`src/rtl/xy_stream_capture.sv`:
```
// ============================================================================
//  Module   : xy_stream_capture
//  Brief    : x/y deflection stream monitor; records dwell points into a FIFO.
//             Optional per-record start timestamp: XY_CAPTURE_TIMESTAMP_EN.
//  Revision : 1.0 - initial release
// ============================================================================
`default_nettype none

module xy_stream_capture #(
    parameter int CH_WIDTH    = 8,
    parameter int DWELL_MIN   = 4,
    parameter int DWELL_WIDTH = 16,
    parameter int FIFO_DEPTH  = 16
) (
    input  logic                          clk,
    input  logic                          rst,
    input  logic                          enable,
    input  logic [CH_WIDTH-1:0]           x_ch,
    input  logic [CH_WIDTH-1:0]           y_ch,
    output logic                          out_valid,
    input  logic                          out_ready,
    output logic [CH_WIDTH-1:0]           out_x,
    output logic [CH_WIDTH-1:0]           out_y,
    output logic [DWELL_WIDTH-1:0]        out_dwell,
    output logic [$clog2(FIFO_DEPTH):0]   count,
    output logic                          overflow
`ifdef XY_CAPTURE_TIMESTAMP_EN
    ,
    output logic [31:0]                   out_ts
`endif
);

    localparam int PTR_W = $clog2(FIFO_DEPTH);
    localparam int CNT_W = PTR_W + 1;

    localparam logic [DWELL_WIDTH-1:0] C_DWELL_MIN = DWELL_WIDTH'(DWELL_MIN);
    localparam logic [DWELL_WIDTH-1:0] C_DWELL_ONE = DWELL_WIDTH'(1);
    localparam logic [CNT_W-1:0]       C_FULL      = CNT_W'(FIFO_DEPTH);
    localparam logic [CNT_W-1:0]       C_CNT_ONE   = CNT_W'(1);
    localparam logic [PTR_W-1:0]       C_PTR_ONE   = PTR_W'(1);

    // ------------------------------------------------------------------
    // Run tracker
    // ------------------------------------------------------------------
    logic [CH_WIDTH-1:0]    cur_x_q, cur_x_d;
    logic [CH_WIDTH-1:0]    cur_y_q, cur_y_d;
    logic [DWELL_WIDTH-1:0] dwell_q, dwell_d;
    logic                   have_cur_q, have_cur_d;
    logic                   same_point;
    logic                   push;

`ifdef XY_CAPTURE_TIMESTAMP_EN
    logic [31:0]            ts_q;
    logic [31:0]            run_ts_q, run_ts_d;

    always_ff @(posedge clk or posedge rst) begin
        if (rst) begin
            ts_q     <= 32'd0;
            run_ts_q <= 32'd0;
        end else begin
            ts_q     <= ts_q + 32'd1;
            run_ts_q <= run_ts_d;
        end
    end
`endif

    assign same_point = (x_ch == cur_x_q) && (y_ch == cur_y_q);

    always_comb begin
        cur_x_d    = cur_x_q;
        cur_y_d    = cur_y_q;
        dwell_d    = dwell_q;
        have_cur_d = have_cur_q;
        push       = 1'b0;
`ifdef XY_CAPTURE_TIMESTAMP_EN
        run_ts_d   = run_ts_q;
`endif
        if (enable) begin
            if (!have_cur_q || !same_point) begin
                // A run ending below the minimum is a beam transition, not a point.
                push       = have_cur_q && (dwell_q >= C_DWELL_MIN);
                cur_x_d    = x_ch;
                cur_y_d    = y_ch;
                dwell_d    = C_DWELL_ONE;
                have_cur_d = 1'b1;
`ifdef XY_CAPTURE_TIMESTAMP_EN
                run_ts_d   = ts_q;
`endif
            end else if (dwell_q != {DWELL_WIDTH{1'b1}}) begin
                dwell_d = dwell_q + C_DWELL_ONE;
            end
        end
    end

    always_ff @(posedge clk or posedge rst) begin
        if (rst) begin
            cur_x_q    <= '0;
            cur_y_q    <= '0;
            dwell_q    <= '0;
            have_cur_q <= 1'b0;
        end else begin
            cur_x_q    <= cur_x_d;
            cur_y_q    <= cur_y_d;
            dwell_q    <= dwell_d;
            have_cur_q <= have_cur_d;
        end
    end

    // ------------------------------------------------------------------
    // Show-ahead record FIFO
    // ------------------------------------------------------------------
    logic [CH_WIDTH-1:0]    mem_x  [FIFO_DEPTH];
    logic [CH_WIDTH-1:0]    mem_y  [FIFO_DEPTH];
    logic [DWELL_WIDTH-1:0] mem_dw [FIFO_DEPTH];
`ifdef XY_CAPTURE_TIMESTAMP_EN
    logic [31:0]            mem_ts [FIFO_DEPTH];
`endif

    logic [PTR_W-1:0] wr_ptr_q, wr_ptr_d;
    logic [PTR_W-1:0] rd_ptr_q, rd_ptr_d;
    logic [CNT_W-1:0] count_q, count_d;
    logic             overflow_q, overflow_d;
    logic             full;
    logic             pop;
    logic             wr_en;

    assign full  = (count_q == C_FULL);
    assign pop   = out_valid && out_ready;
    // When full, a simultaneous pop frees the slot the write lands in.
    assign wr_en = push && (!full || pop);

    always_comb begin
        wr_ptr_d   = wr_ptr_q;
        rd_ptr_d   = rd_ptr_q;
        count_d    = count_q;
        overflow_d = overflow_q;
        if (wr_en) begin
            wr_ptr_d = wr_ptr_q + C_PTR_ONE;
        end
        if (pop) begin
            rd_ptr_d = rd_ptr_q + C_PTR_ONE;
        end
        if (wr_en && !pop) begin
            count_d = count_q + C_CNT_ONE;
        end else if (pop && !wr_en) begin
            count_d = count_q - C_CNT_ONE;
        end
        if (push && !wr_en) begin
            overflow_d = 1'b1;
        end
    end

    always_ff @(posedge clk or posedge rst) begin
        if (rst) begin
            wr_ptr_q   <= '0;
            rd_ptr_q   <= '0;
            count_q    <= '0;
            overflow_q <= 1'b0;
        end else begin
            wr_ptr_q   <= wr_ptr_d;
            rd_ptr_q   <= rd_ptr_d;
            count_q    <= count_d;
            overflow_q <= overflow_d;
        end
    end

    always_ff @(posedge clk) begin
        if (wr_en) begin
            mem_x[wr_ptr_q]  <= cur_x_q;
            mem_y[wr_ptr_q]  <= cur_y_q;
            mem_dw[wr_ptr_q] <= dwell_q;
`ifdef XY_CAPTURE_TIMESTAMP_EN
            mem_ts[wr_ptr_q] <= run_ts_q;
`endif
        end
    end

    assign out_valid = (count_q != '0);
    assign count     = count_q;
    assign overflow  = overflow_q;
    assign out_x     = out_valid ? mem_x[rd_ptr_q]  : '0;
    assign out_y     = out_valid ? mem_y[rd_ptr_q]  : '0;
    assign out_dwell = out_valid ? mem_dw[rd_ptr_q] : '0;
`ifdef XY_CAPTURE_TIMESTAMP_EN
    assign out_ts    = out_valid ? mem_ts[rd_ptr_q] : '0;
`endif

endmodule

`default_nettype wire

```
`config.mk`:
```
export PLATFORM = asap7
export DESIGN_NAME = xy_stream_capture
export DESIGN_NICKNAME = d
export VERILOG_FILES = /design/src/rtl/xy_stream_capture.sv
export SDC_FILE = /design/constraint.sdc
export NUM_CORES = 1
export LEC_CHECK = 0
export BUFFER_PORTS_ARGS = -buffer_cell BUFx2_ASAP7_75t_R
export CAP_MARGIN = 25
export CORE_ASPECT_RATIO = 1.2
export CORE_MARGIN = 1
export CORE_UTILIZATION = 50
export CORNER = TC
export CTS_BUF_LIST = BUFx16f_ASAP7_75t_R
export CTS_CLUSTER_SIZE = 14
export DETAILED_ROUTE_END_ITERATION = 8
export GPL_ROUTABILITY_DRIVEN = 0
export HOLD_SLACK_MARGIN = 10.0
export MAX_ROUTING_LAYER = M5
export PLACE_DENSITY = 0.68
export SLEW_MARGIN = 20
export SYNTH_ARGS = -nofsm -noshare
export SYNTH_HDL_FRONTEND = slang
export SYNTH_SLANG_ARGS = --single-unit
```
`constraint.sdc`:
```
# times in ps, capacitances in fF
create_clock -name clk -period 846 [get_ports clk]
set_clock_uncertainty 10 [all_clocks]
set_input_delay 42.3 -clock clk [delete_from_list [all_inputs] [get_ports clk]]
set_output_delay 42.3 -clock clk [all_outputs]
set_load 5 [all_outputs]
```
==> summary.md, run 1 <==
| Metric | Value |
|---|---|
| Cell count of the worst reg-to-reg path | 8 |
| Post-CTS Setup Inserts | 0 |
| Die H | ~33 um |
| TritonRoute pass-1 iters | 4 |
| First-pass GRT wire length | roughly 14000 um |
| Commonest non-fill, non-tap cell in the layout | DFFHQNx1 |
| Port buffer count | a little under 60 |
| Synth unique cells | 38 |
| Pwr Total | around 4.2 mW |
| Crit path max-delay family | simple AND/OR/NAND/NOR gates |
| Hold Startpoint | enable |
| Clock transition at path regs | 13 ps |
| Starting density of the core | 50.6% |
| Drt wl/cell | 2.82 um |
| Vias in the first global route | ~24000 |
| Via Count | roughly 27000 |
| Via/cell ratio | about 8.1 |
| Slew Limit Fails | 0 |
| Crit path max-delay cell type | DFFASRHQNx1 |
| Core Area | around 800 um2 |
| Final hold vios | 0 |
| P_leak | ~370 nW |
| CTS buffer count | between 40 and 50 |
| Hold Path End | dwell_q[9] |
| Core Rows | between 100 and 150 |
| Bufs and invs on worst path | 1 |
| Cell breakdown of the critical path | XOR2x2 > AND5x1 > AND5x2 > AO211x2 > OR3x1 > OR3x1 > BUFx3 > AOI21x1 |
| Critical Path AT | just under 700 ps |
| Seq pwr share | between 40% and 50% |
| Maximum vdd drop | about 0.0034 V |
| CTS tree | built |
| WHS | approximately 20 ps |
| # clock sinks | between 500 and 600 |
| Largest net degree at the start of global routing | approximately 130 |
| Slew margin rel. | a little under a quarter |
| Combinational power share | 43.8% |
| Area delta synth->final | 4.10% |
| Synth warnings | 1 |
| Largest fanout on the critical path | 19 |
| PwrDens | between 10000 and 15000 mW/mm2 |
| Least-Margin Pin Slew | roughly 250 ps |
| NetSw | between 1 and 1.5 mW |
| H-tree lvl count | 2 |
| Die width | around 28 um |
| Share of layout cells above drive strength 1 | 34.2% |
| Total I/O pin count | a little under 60 |
| Critical Path Most Common Cell | OR3x1 |
| N_diodes | 0 |
| Routed WL | around 9600 um |
| Crit path launch type | flop |
| Syn Inst Count | around 3100 |
| DR DRC count | 0 |
| Grt ovf | 0 |
| Register bit total from synthesis | 559 |
| Worst reg2reg path endpoint | mem_dw[9][9] |
| Switching share of power | around a third |
| Worst setup path class | reg -> reg |
| Minimum clock period | approximately 620 ps |
| Post-Syn Area per Cell | about 0.13 um2 |
| RSZ-0062 raised after global routing | false |
| Placed insts | around 3300 |
| Max-cap violations | 0 |
| First DRT Iteration DRCs | between 500 and 600 |
| Synthesized cell area | 402 um2 |
| Setup TNS | 0 ps |
| Worst-Skew Late Latency | between 80 and 90 ps |
| Most frequent cells in the layout | DFFHQNx1 (512), NAND2x1 (482), INVx1 (295) |
| P_int | around 2.7 mW |
| Final Setup Violations | 0 |
| Clock Path Buffers | 3 |
| Status | completed |
| HPWL after DPL | roughly 5800 um |
| Worst Path Required | 902 ps |
| DIE AREA | ~920 um2 |
| Reg2reg start | cur_x_q[1] |
| Fmax | approximately 1.6 GHz |
| Slowest Stage Delay on Critical Path | 127 ps |
| Total Nets Final | 3107 |
| Final ANT Viol Nets | 0 |
| Final Cycle Share | 73.7% |
| WHS Path Cells | 4 |
| Area contributors post-synth | DFFHQNx1 (37%), NAND2x1 (10%), AOI21x1 (8.3%) |
| Clock root buffer | BUFx16f |
| Seq/Total Area, Yosys | between 40% and 50% |
| Setup crit end kind | flop |
| Clock power frac | between 10% and 20% |
| Worst Setup SP | cur_x_q[1] |
| Yosys top cell by area | DFFHQNx1 |
| Hold Crit Class | in -> reg |
| Fin cells | 3392 |
| Share of Yosys cell area claimed by the top area cell type | 37.2% |
| R2r setup slk | about 220 ps |
| GRT Total Usage | between 10% and 20% |
-- state kept, by name, summed over array words and instances, names as in the netlist --
register and count:
rd_ptr_q 4, mem_x 128, have_cur_q 1, dwell_q 16
cur_x_q 8, mem_dw 256, mem_y 128, overflow 1
wr_ptr_q 4, cur_y_q 8, count 5
-- repair_timing --
item                                    4_1_cts  5_1_grt
resized for setup                             0        0
endpoints found under the setup margin        0        0
hold buffers                                 36        0
endpoints found under the hold margin        66        0
-- final cells by class --
class,count,area [um2]
Timing Repair Buffer,154,13.3
Sequential cell,559,167
Tap cell,286,8.34
Inverter,279,12.3
Clock inverter,20,0.977
Multi-Input combinational cell,2000,199
Fill cell,4006,376
Clock buffer,47,15.1
Tie cell,47,2.06
-- Yosys cell counts, drive strengths merged --
library cell	number
DFFHQN	512
NAND2	484
BUF	298
OA21	290
AOI21	286
INV	279
AND2	271
OA211	257
OR3	113
AO21	84
AND3	66
DFFASRHQN	47
NOR2	46
AND4	24
OAI21	14
OR2	14
XNOR2	13
OR4	8
XOR2	8
AND5	4
OR5	4
AO32	2
NAND3	2
NOR3	2
AO211	1
AO221	1
AO22	1
AOI211	1
AOI22	1
FA	1
OA31	1
OAI22	1
TIEHI	1
-- power by group through the flow --
stage                     clock network, mW  registers, mW  logic (mW)
after floorplan                           0           1.65        1.62
after global placement                    0           1.71        1.80
after detailed placement                  0           1.71        1.82
after CTS                             0.682           1.68        1.83
after global routing                  0.707           1.70        1.92
final                                 0.680           1.68        1.84
-- cells by family after synthesis --
kind of cell             count (synthesis)  synth area share, %
AO/OA/AOI/OAI                          940                 25.7
flip-flops                             559                 41.6
AND/OR/NAND/NOR                       1038                 22.9
other                                    1               0.0109
XOR/XNOR                                21                0.839
adder cells (fa/ha/maj)                  1               0.0508
buffers and inverters                  577                 8.83
-- worst min-delay path, stage by stage --
cell	delay, ps
BUFx2	22
NAND2x2	24
AOI211x1	17
NOR2x1	13
-- how the worst max path moves through the flow --
stage	cells after the start	end	slack, ps
after floorplan	12	count[4]	412
after global placement	8	mem_x[12][0]	244
after detailed placement	8	mem_dw[2][4]	238
after CTS	8	mem_x[9][6]	234
after global routing	8	mem_dw[2][4]	212
final	8	mem_dw[9][9]	222
-- stage by stage --
step	area, um2	utilization [%]	worst slack, ps
3_3_place_gp	398	50.1	244
2_1_floorplan	404	-	412
3_5_place_dp	399	50.2	238
6_report	418	52.6	222
4_1_cts	418	52.6	234
5_1_grt	418	52.6	212
-- per-layer routing --
metal  vias to the layer above  GRT usage, %  routed length (um)
M1                       10180             -                   -
M2                       15553          27.9                3520
M3                        1495          27.7                5040
M4                         135          2.19                 839
M5                           0          1.59                 147
M6                           0             -                   0
M7                           -             -                   0
Power figures use the tool's default switching activity.
==> run 2: changes to the inputs <==
- ABC_AREA: unset -> 1
- clock period: 846 -> 640 ps (I/O delays scaled with it)
==> summary.md, run 2 <==
| Metric | Value |
|---|---|
| Status | completed |
| Critical Path AT | around 490 ps |
| First-pass GRT wire length | approximately 17000 um |
| Seq pwr share | between 30 and 40% |
| Slowest Stage Delay on Critical Path | 76 ps |
| Register bit total from synthesis | between 500 and 600 |
| Vias in the first global route | 29352 |
| Worst Path Required | roughly 600 ps |
| Worst Setup SP | rd_ptr_q[0] |
| HPWL after DPL | 5760 um |
| Die H | about 34 um |
| Largest register FFs | ~260 |
| Cell count of the worst reg-to-reg path | 11 |
| Cell breakdown of the critical path | BUFx10 > BUFx3 > AO21x1 > AO21x1 > AO21x1 > AO21x1 > AOI21x1 > BUFx2 |
| Core Rows | ~120 |
| Ys flop type | DFFHQNx1 |
| PwrDens | 7860 mW/mm2 |
| Final Cycle Share | about 83% |
| Fmax | roughly 1.9 GHz |
| Final hold vios | 0 |
| Clock root buffer | BUFx16f |
| Die width | 28.7 um |
| Post-CTS sizing | 0 |
| Synth warnings | 1 |
| Slew Limit Fails | 0 |
| Setup TNS | 0 ps |
| P_leak | approximately 390 nW |
| Stages on worst setup path | 8 |
| Clock power frac | a little over a quarter |
| Drt wl/cell | 3.09 um |
| Max-cap violations | 0 |
| DR DRC count | 0 |
| Reg2reg start | dwell_q[12] |
| Crit path launch type | flop |
| Port buffer count | between 50 and 60 |
| Area delta synth->final | 2.12% |
| # clock sinks | approximately 560 |
| Total Nets Final | roughly 3400 |
| H-tree lvl count | 2 |
| Share of layout cells above drive strength 1 | 9.31% |
| Count leader, synth | AO21x1 |
| Via Count | 31920 |
| Routed wl M4 | about 1300 um |
| Worst-Skew Late Latency | slightly above 80 ps |
| RSZ-0062 raised after global routing | false |
| WHS Path Cells | 5 |
| First DRT Iteration DRCs | 740 |
| Least-Margin Pin Slew | 276 ps |
| Minimum clock period | roughly 530 ps |
| Routed WL | 11400 um |
| Most frequent cells in the layout | AO21x1 (1247), DFFHQNx1 (512), NAND2x1 (483) |
| Commonest non-fill, non-tap cell in the layout | AO21x1 |
| Maximum vdd drop | slightly above 0.005 V |
| Top cells by count, synth | AO21x1 (1247), DFFHQNx1 (512), NAND2x1 (483) |
| Top sig layer | M5 |
| Biggest register | mem_dw |
| Largest fanout on the critical path | approximately 180 |
| DIE AREA | around 1000 um2 |
| Hold buffers post-CTS | 55 |
| Largest regs | mem_dw x256, mem_x x128, mem_y x128 |
| Grt ovf | 0 |
| Ys async rst share | around 8.4% |
| Clock Path Buffers | 3 |
| Area contributors post-synth | DFFHQNx1 (35%), AO21x1 (26%), NAND2x1 (9.9%) |
| Share of Yosys cell area claimed by the top area cell type | a little over a third |
| WL M3 | approximately 6000 um |
| Critical Path Most Common Cell | AO21x1 |
| Setup crit end kind | output port |
| Total I/O pin count | just under 60 |
| Crit path max-delay family | buffers and inverters |
| Yosys top cell by area | DFFHQNx1 |
| Largest net degree at the start of global routing | between 150 and 200 |
| Slew margin rel. | approximately 14% |
| Starting density of the core | 50.4% |
| Syn Inst Count | 3481 |
| P_int | around 2.2 mW |
| Seq/Total Area, Yosys | 39.1% |
| CTS buffer count | 45 |
| Worst setup path class | reg -> out |
| Switching share of power | ~36% |
| Post-CTS Setup Inserts | 0 |
| Utilization after layout | 51.5% |
| NetSw | between 1 and 1.5 mW |
| Core Area | between 800 and 900 um2 |
| Via/cell ratio | around 8.7 |
| Post-Syn Area per Cell | about 0.12 um2 |
| Combinational power share | roughly 43% |
| Final ANT Viol Nets | 0 |
| Synth unique cells | 39 |
| Clock transition at path regs | about 14 ps |
| CTS tree | built |
| Final Setup Violations | 0 |
| Hold Startpoint | out_ready |
| Crit path max-delay cell type | BUFx3 |
| Bufs and invs on worst path | 3 |
| Wl on M2 | 3880 um |
| N_diodes | 0 |
| TritonRoute pass-1 iters | 4 |
| Synthesized cell area | about 430 um2 |
| Hold Crit Class | in -> reg |
| GRT Total Usage | 17.7% |
## run 2: kinds of logic after synthesis
group	after synthesis	synth area share, %
compound gates	1324	27.7
simple gates	1109	23.3
flops	559	39.1
buf+inv	459	8.85
xor+xnor	28	1.05
fa+ha+maj	1	0.0477
other cells	1	0.0102
## run 2: layout make-up
| class | instances | area (um2) |
|---|---|---|
| Clock buffer | 47 | 15.1 |
| Clock inverter | 11 | 0.583 |
| Fill cell | 4310 | 412 |
| Inverter | 83 | 4.10 |
| Multi-Input combinational cell | 2462 | 222 |
| Sequential cell | 559 | 167 |
| Tap cell | 296 | 8.63 |
| Tie cell | 47 | 2.06 |
| Timing Repair Buffer | 184 | 16.5 |
## run 2: power by group through the flow
stage	registers [mW]	clock network, mW	logic, mW
5_1_grt	1.05	0.930	1.53
4_1_cts	1.05	0.898	1.47
3_5_place_dp	1.07	0	1.46
6_report	1.05	0.899	1.48
3_3_place_gp	1.07	0	1.46
2_1_floorplan	1.07	0	1.22
## run 2: per-layer routing
metal,GRT usage [%],up-vias
M6,-,0
M5,2.18,0
M7,-,-
M1,-,11572
M3,30.8,2318
M2,30.4,17837
M4,1.95,193
## run 2: stage by stage
step	cell area [um2]	setup WS, ps	total power, mW	instances	hold slack [ps]
final	437	108	3.43	3689	18.5
after floorplan	429	197	2.29	3527	29.5
after global placement	416	138	2.53	3570	50.0
after detailed placement	416	134	2.54	3570	50.3
after global routing	437	91.3	3.51	3689	14.1
after CTS	435	104	3.42	3683	11.0
## run 2: path summary, 6_finish.rpt
kind	slack, ps	endpoint
worst max-delay path	108	out_dwell[9]
worst min-delay path	18	overflow
worst max register to register	118	mem_y[2][7]
worst min register to register	53	mem_dw[14][14]
max in group asynchronous	528	cur_y_q[4]
min in group asynchronous	20	rd_ptr_q[0]
## run 2: tightest hold or removal path, cell delays in order
cell and delay, ps:
BUFx2 13, BUFx2 16, INVx1 9, AND3x1 26, AO21x1 25
==> run 3: changes to the inputs <==
- clock period: 640 -> 500 ps (I/O delays scaled with it)
==> summary.md, run 3 (synthesis results as in run 2) <==
| Metric | Value |
|---|---|
| Setup TNS | -4220 ps |
| RSZ-0062 raised after global routing | false |
| HPWL after DPL | 5840 um |
| Maximum vdd drop | 0.00624 V |
| Core Area | between 800 and 900 um2 |
| CTS buffer count | between 40 and 50 |
| Via/cell ratio | about 8.5 |
| Vias in the first global route | around 30000 |
| # clock sinks | roughly 560 |
| Die H | 34.0 um |
| Switching share of power | 35.4% |
| CTS tree | built |
| First DRT Iteration DRCs | a little over 800 |
| Clock transition at path regs | between 10 and 15 ps |
| Final Cycle Share | 120% |
| Failing checks | slew limit, setup timing |
| GRT Total Usage | approximately 17% |
| Crit path max-delay family | compound AO/OA/AOI/OAI gates |
| PwrDens | 10000 mW/mm2 |
| Clock root buffer | BUFx16f |
| Setup crit end kind | output port |
| Combinational power share | between 40% and 50% |
| Least-Margin Pin Slew | between 500 and 600 ps |
| H-tree lvl count | 2 |
| Clock power frac | 25.9% |
| Max-cap violations | 0 |
| Cell count of the worst reg-to-reg path | 11 |
| Biggest register | mem_dw |
| Hold Path End | dwell_q[15] |
| Worst Setup SP | rd_ptr_q[1] |
| Port buffer count | 58 |
| M3 usage | 30.4% |
| Slew margin rel. | -62.6% |
| N_diodes | 0 |
| Clock Path Buffers | 3 |
| Slew Limit Fails | 128 |
| M2 usage in global routing | ~29% |
| Hold Crit Class | in -> reg |
| Area delta synth->final | 3.25% |
| Reg2reg start | cur_x_q[4] |
| Worst Path Required | between 400 and 500 ps |
| Critical Path Most Common Cell | AO21x1 |
| Post-route setup slack | -100 ps |
| GR Util M4 | under 10% |
| Utilization after layout | 52.0% |
| P_leak | about 400 nW |
| Cell breakdown of the critical path | BUFx6f > AO21x1 > AO21x1 > AO21x1 > AO21x1 > AOI21x1 > BUFx2 |
| Largest regs | mem_dw x256, mem_x x128, mem_y x128 |
| Die width | approximately 29 um |
| Crit path max-delay cell type | AO21x1 |
| Largest register FFs | ~260 |
| TritonRoute pass-1 iters | 4 |
| Crit path launch type | flop |
| Largest fanout on the critical path | 130 |
| Status | complete, but fails checks |
| Drt wl/cell | between 2 and 3 um |
| Total I/O pin count | about 60 |
| Seq pwr share | 30.1% |
| Worst setup path class | reg -> out |
| Total Nets Final | between 3000 and 4000 |
| Starting density of the core | around 50% |
| DR DRC count | 0 |
| Pre-CTS WS | 19.4 ps |
| Via Count | about 32000 |
| Routed WL | 11100 um |
| R2r setup slk | -52 ps |
| GR peak layer | M3 |
| Worst-Skew Late Latency | 83 ps |
| Largest net degree at the start of global routing | roughly 260 |
| Bufs and invs on worst path | 2 |
| Most frequent cells in the layout | AO21x1 (1247), DFFHQNx1 (512), NAND2x1 (483) |
| Commonest non-fill, non-tap cell in the layout | AO21x1 |
| P_int | about 2.9 mW |
| Fmax | between 1.5 and 2 GHz |
| Hold Startpoint | enable |
| Core Rows | 118 |
| NetSw | between 1.5 and 2 mW |
| DIE AREA | around 980 um2 |
| Critical Path AT | roughly 570 ps |
| Grt ovf | 0 |
| Final Cell Area | between 400 and 500 um2 |
| WHS Path Cells | 5 |
| Final hold vios | 0 |
| Placed instance area | approximately 420 um2 |
| Share of layout cells above drive strength 1 | between 10% and 20% |
| Final ANT Viol Nets | 0 |
| Final Setup Violations | 84 |
| Slowest Stage Delay on Critical Path | 71 ps |
| Worst reg2reg path endpoint | mem_dw[8][3] |
| Minimum clock period | around 600 ps |
| First-pass GRT wire length | 16400 um |
run 3: cell count changes in the layout (fill, tap and decap cells not counted):
cell / delta
BUFx12: -1
BUFx12f: +2
BUFx16f: -2
BUFx2: +16
BUFx24: +2
BUFx3: +21
BUFx4f: +2
BUFx6f: +7
INVx3: -1
INVx6: +1
run 3: worst max path at each step:
stage / endpoint / slack [ps] / cells after the start
2_1_floorplan: count[2] / 57 / 12
3_3_place_gp: mem_y[9][0] / 21 / 12
3_5_place_dp: mem_y[10][0] / 19 / 12
4_1_cts: out_x[5] / 3 / 8
5_1_grt: out_y[1] / 0.1 / 8
6_report: out_y[5] / -100 / 7
run 3: power by group through the flow:
| stage | clock network [mW] | logic [mW] | registers [mW] |
|---|---|---|---|
| 3_5_place_dp | 0 | 1.88 | 1.37 |
| 3_3_place_gp | 0 | 1.87 | 1.37 |
| 4_1_cts | 1.15 | 1.89 | 1.34 |
| 5_1_grt | 1.19 | 1.99 | 1.34 |
| 6_report | 1.15 | 1.95 | 1.34 |
| 2_1_floorplan | 0 | 1.57 | 1.37 |
run 3: metal layers:
layer  vias to the layer above  wire [um]
M2                       17916       3760
M5                           0        214
M4                         177       1130
M1                       11665          -
M3                        2158       5980
M7                           -          0
M6                           0          0
run 3: through the flow:
stage	instances	hold slack [ps]	total power [mW]
final	3736	16.2	4.44
after global routing	3736	12.0	4.52
after CTS	3725	10.4	4.38
after detailed placement	3597	42.8	3.25
after global placement	3597	42.7	3.24
after floorplan	3527	22.5	2.93
run 3: layout make-up:
class | instances | area [um2]
Clock buffer | 47 | 15.1
Tap cell | 296 | 8.63
Multi-Input combinational cell | 2462 | 222
Clock inverter | 11 | 0.583
Fill cell | 4339 | 407
Timing Repair Buffer | 231 | 21.3
Tie cell | 47 | 2.06
Sequential cell | 559 | 167
Inverter | 83 | 4.14
run 3: worst reg2reg max path, stage by stage (launching register included):
cell and delay [ps]:
DFFASRHQNx1 76, INVx2 24, OA21x2 29, INVx1 11, NOR2x1 13, NAND2x1 14
OAI21x1 30, NOR3x2 30, AND3x4 48, BUFx24 63, AO21x1 173, NAND2x1 16
run 3: what timing repair did:
| item | CTS | global route |
|---|---|---|
| endpoints found under the hold margin | 68 | 20 |
| gates resized for setup | 1 | 4 |
| hold buffers | 70 | 3 |
| endpoints found under the setup margin | 1 | 41 |
| setup buffers | 0 | 5 |
| gates cloned | 0 | 1 |
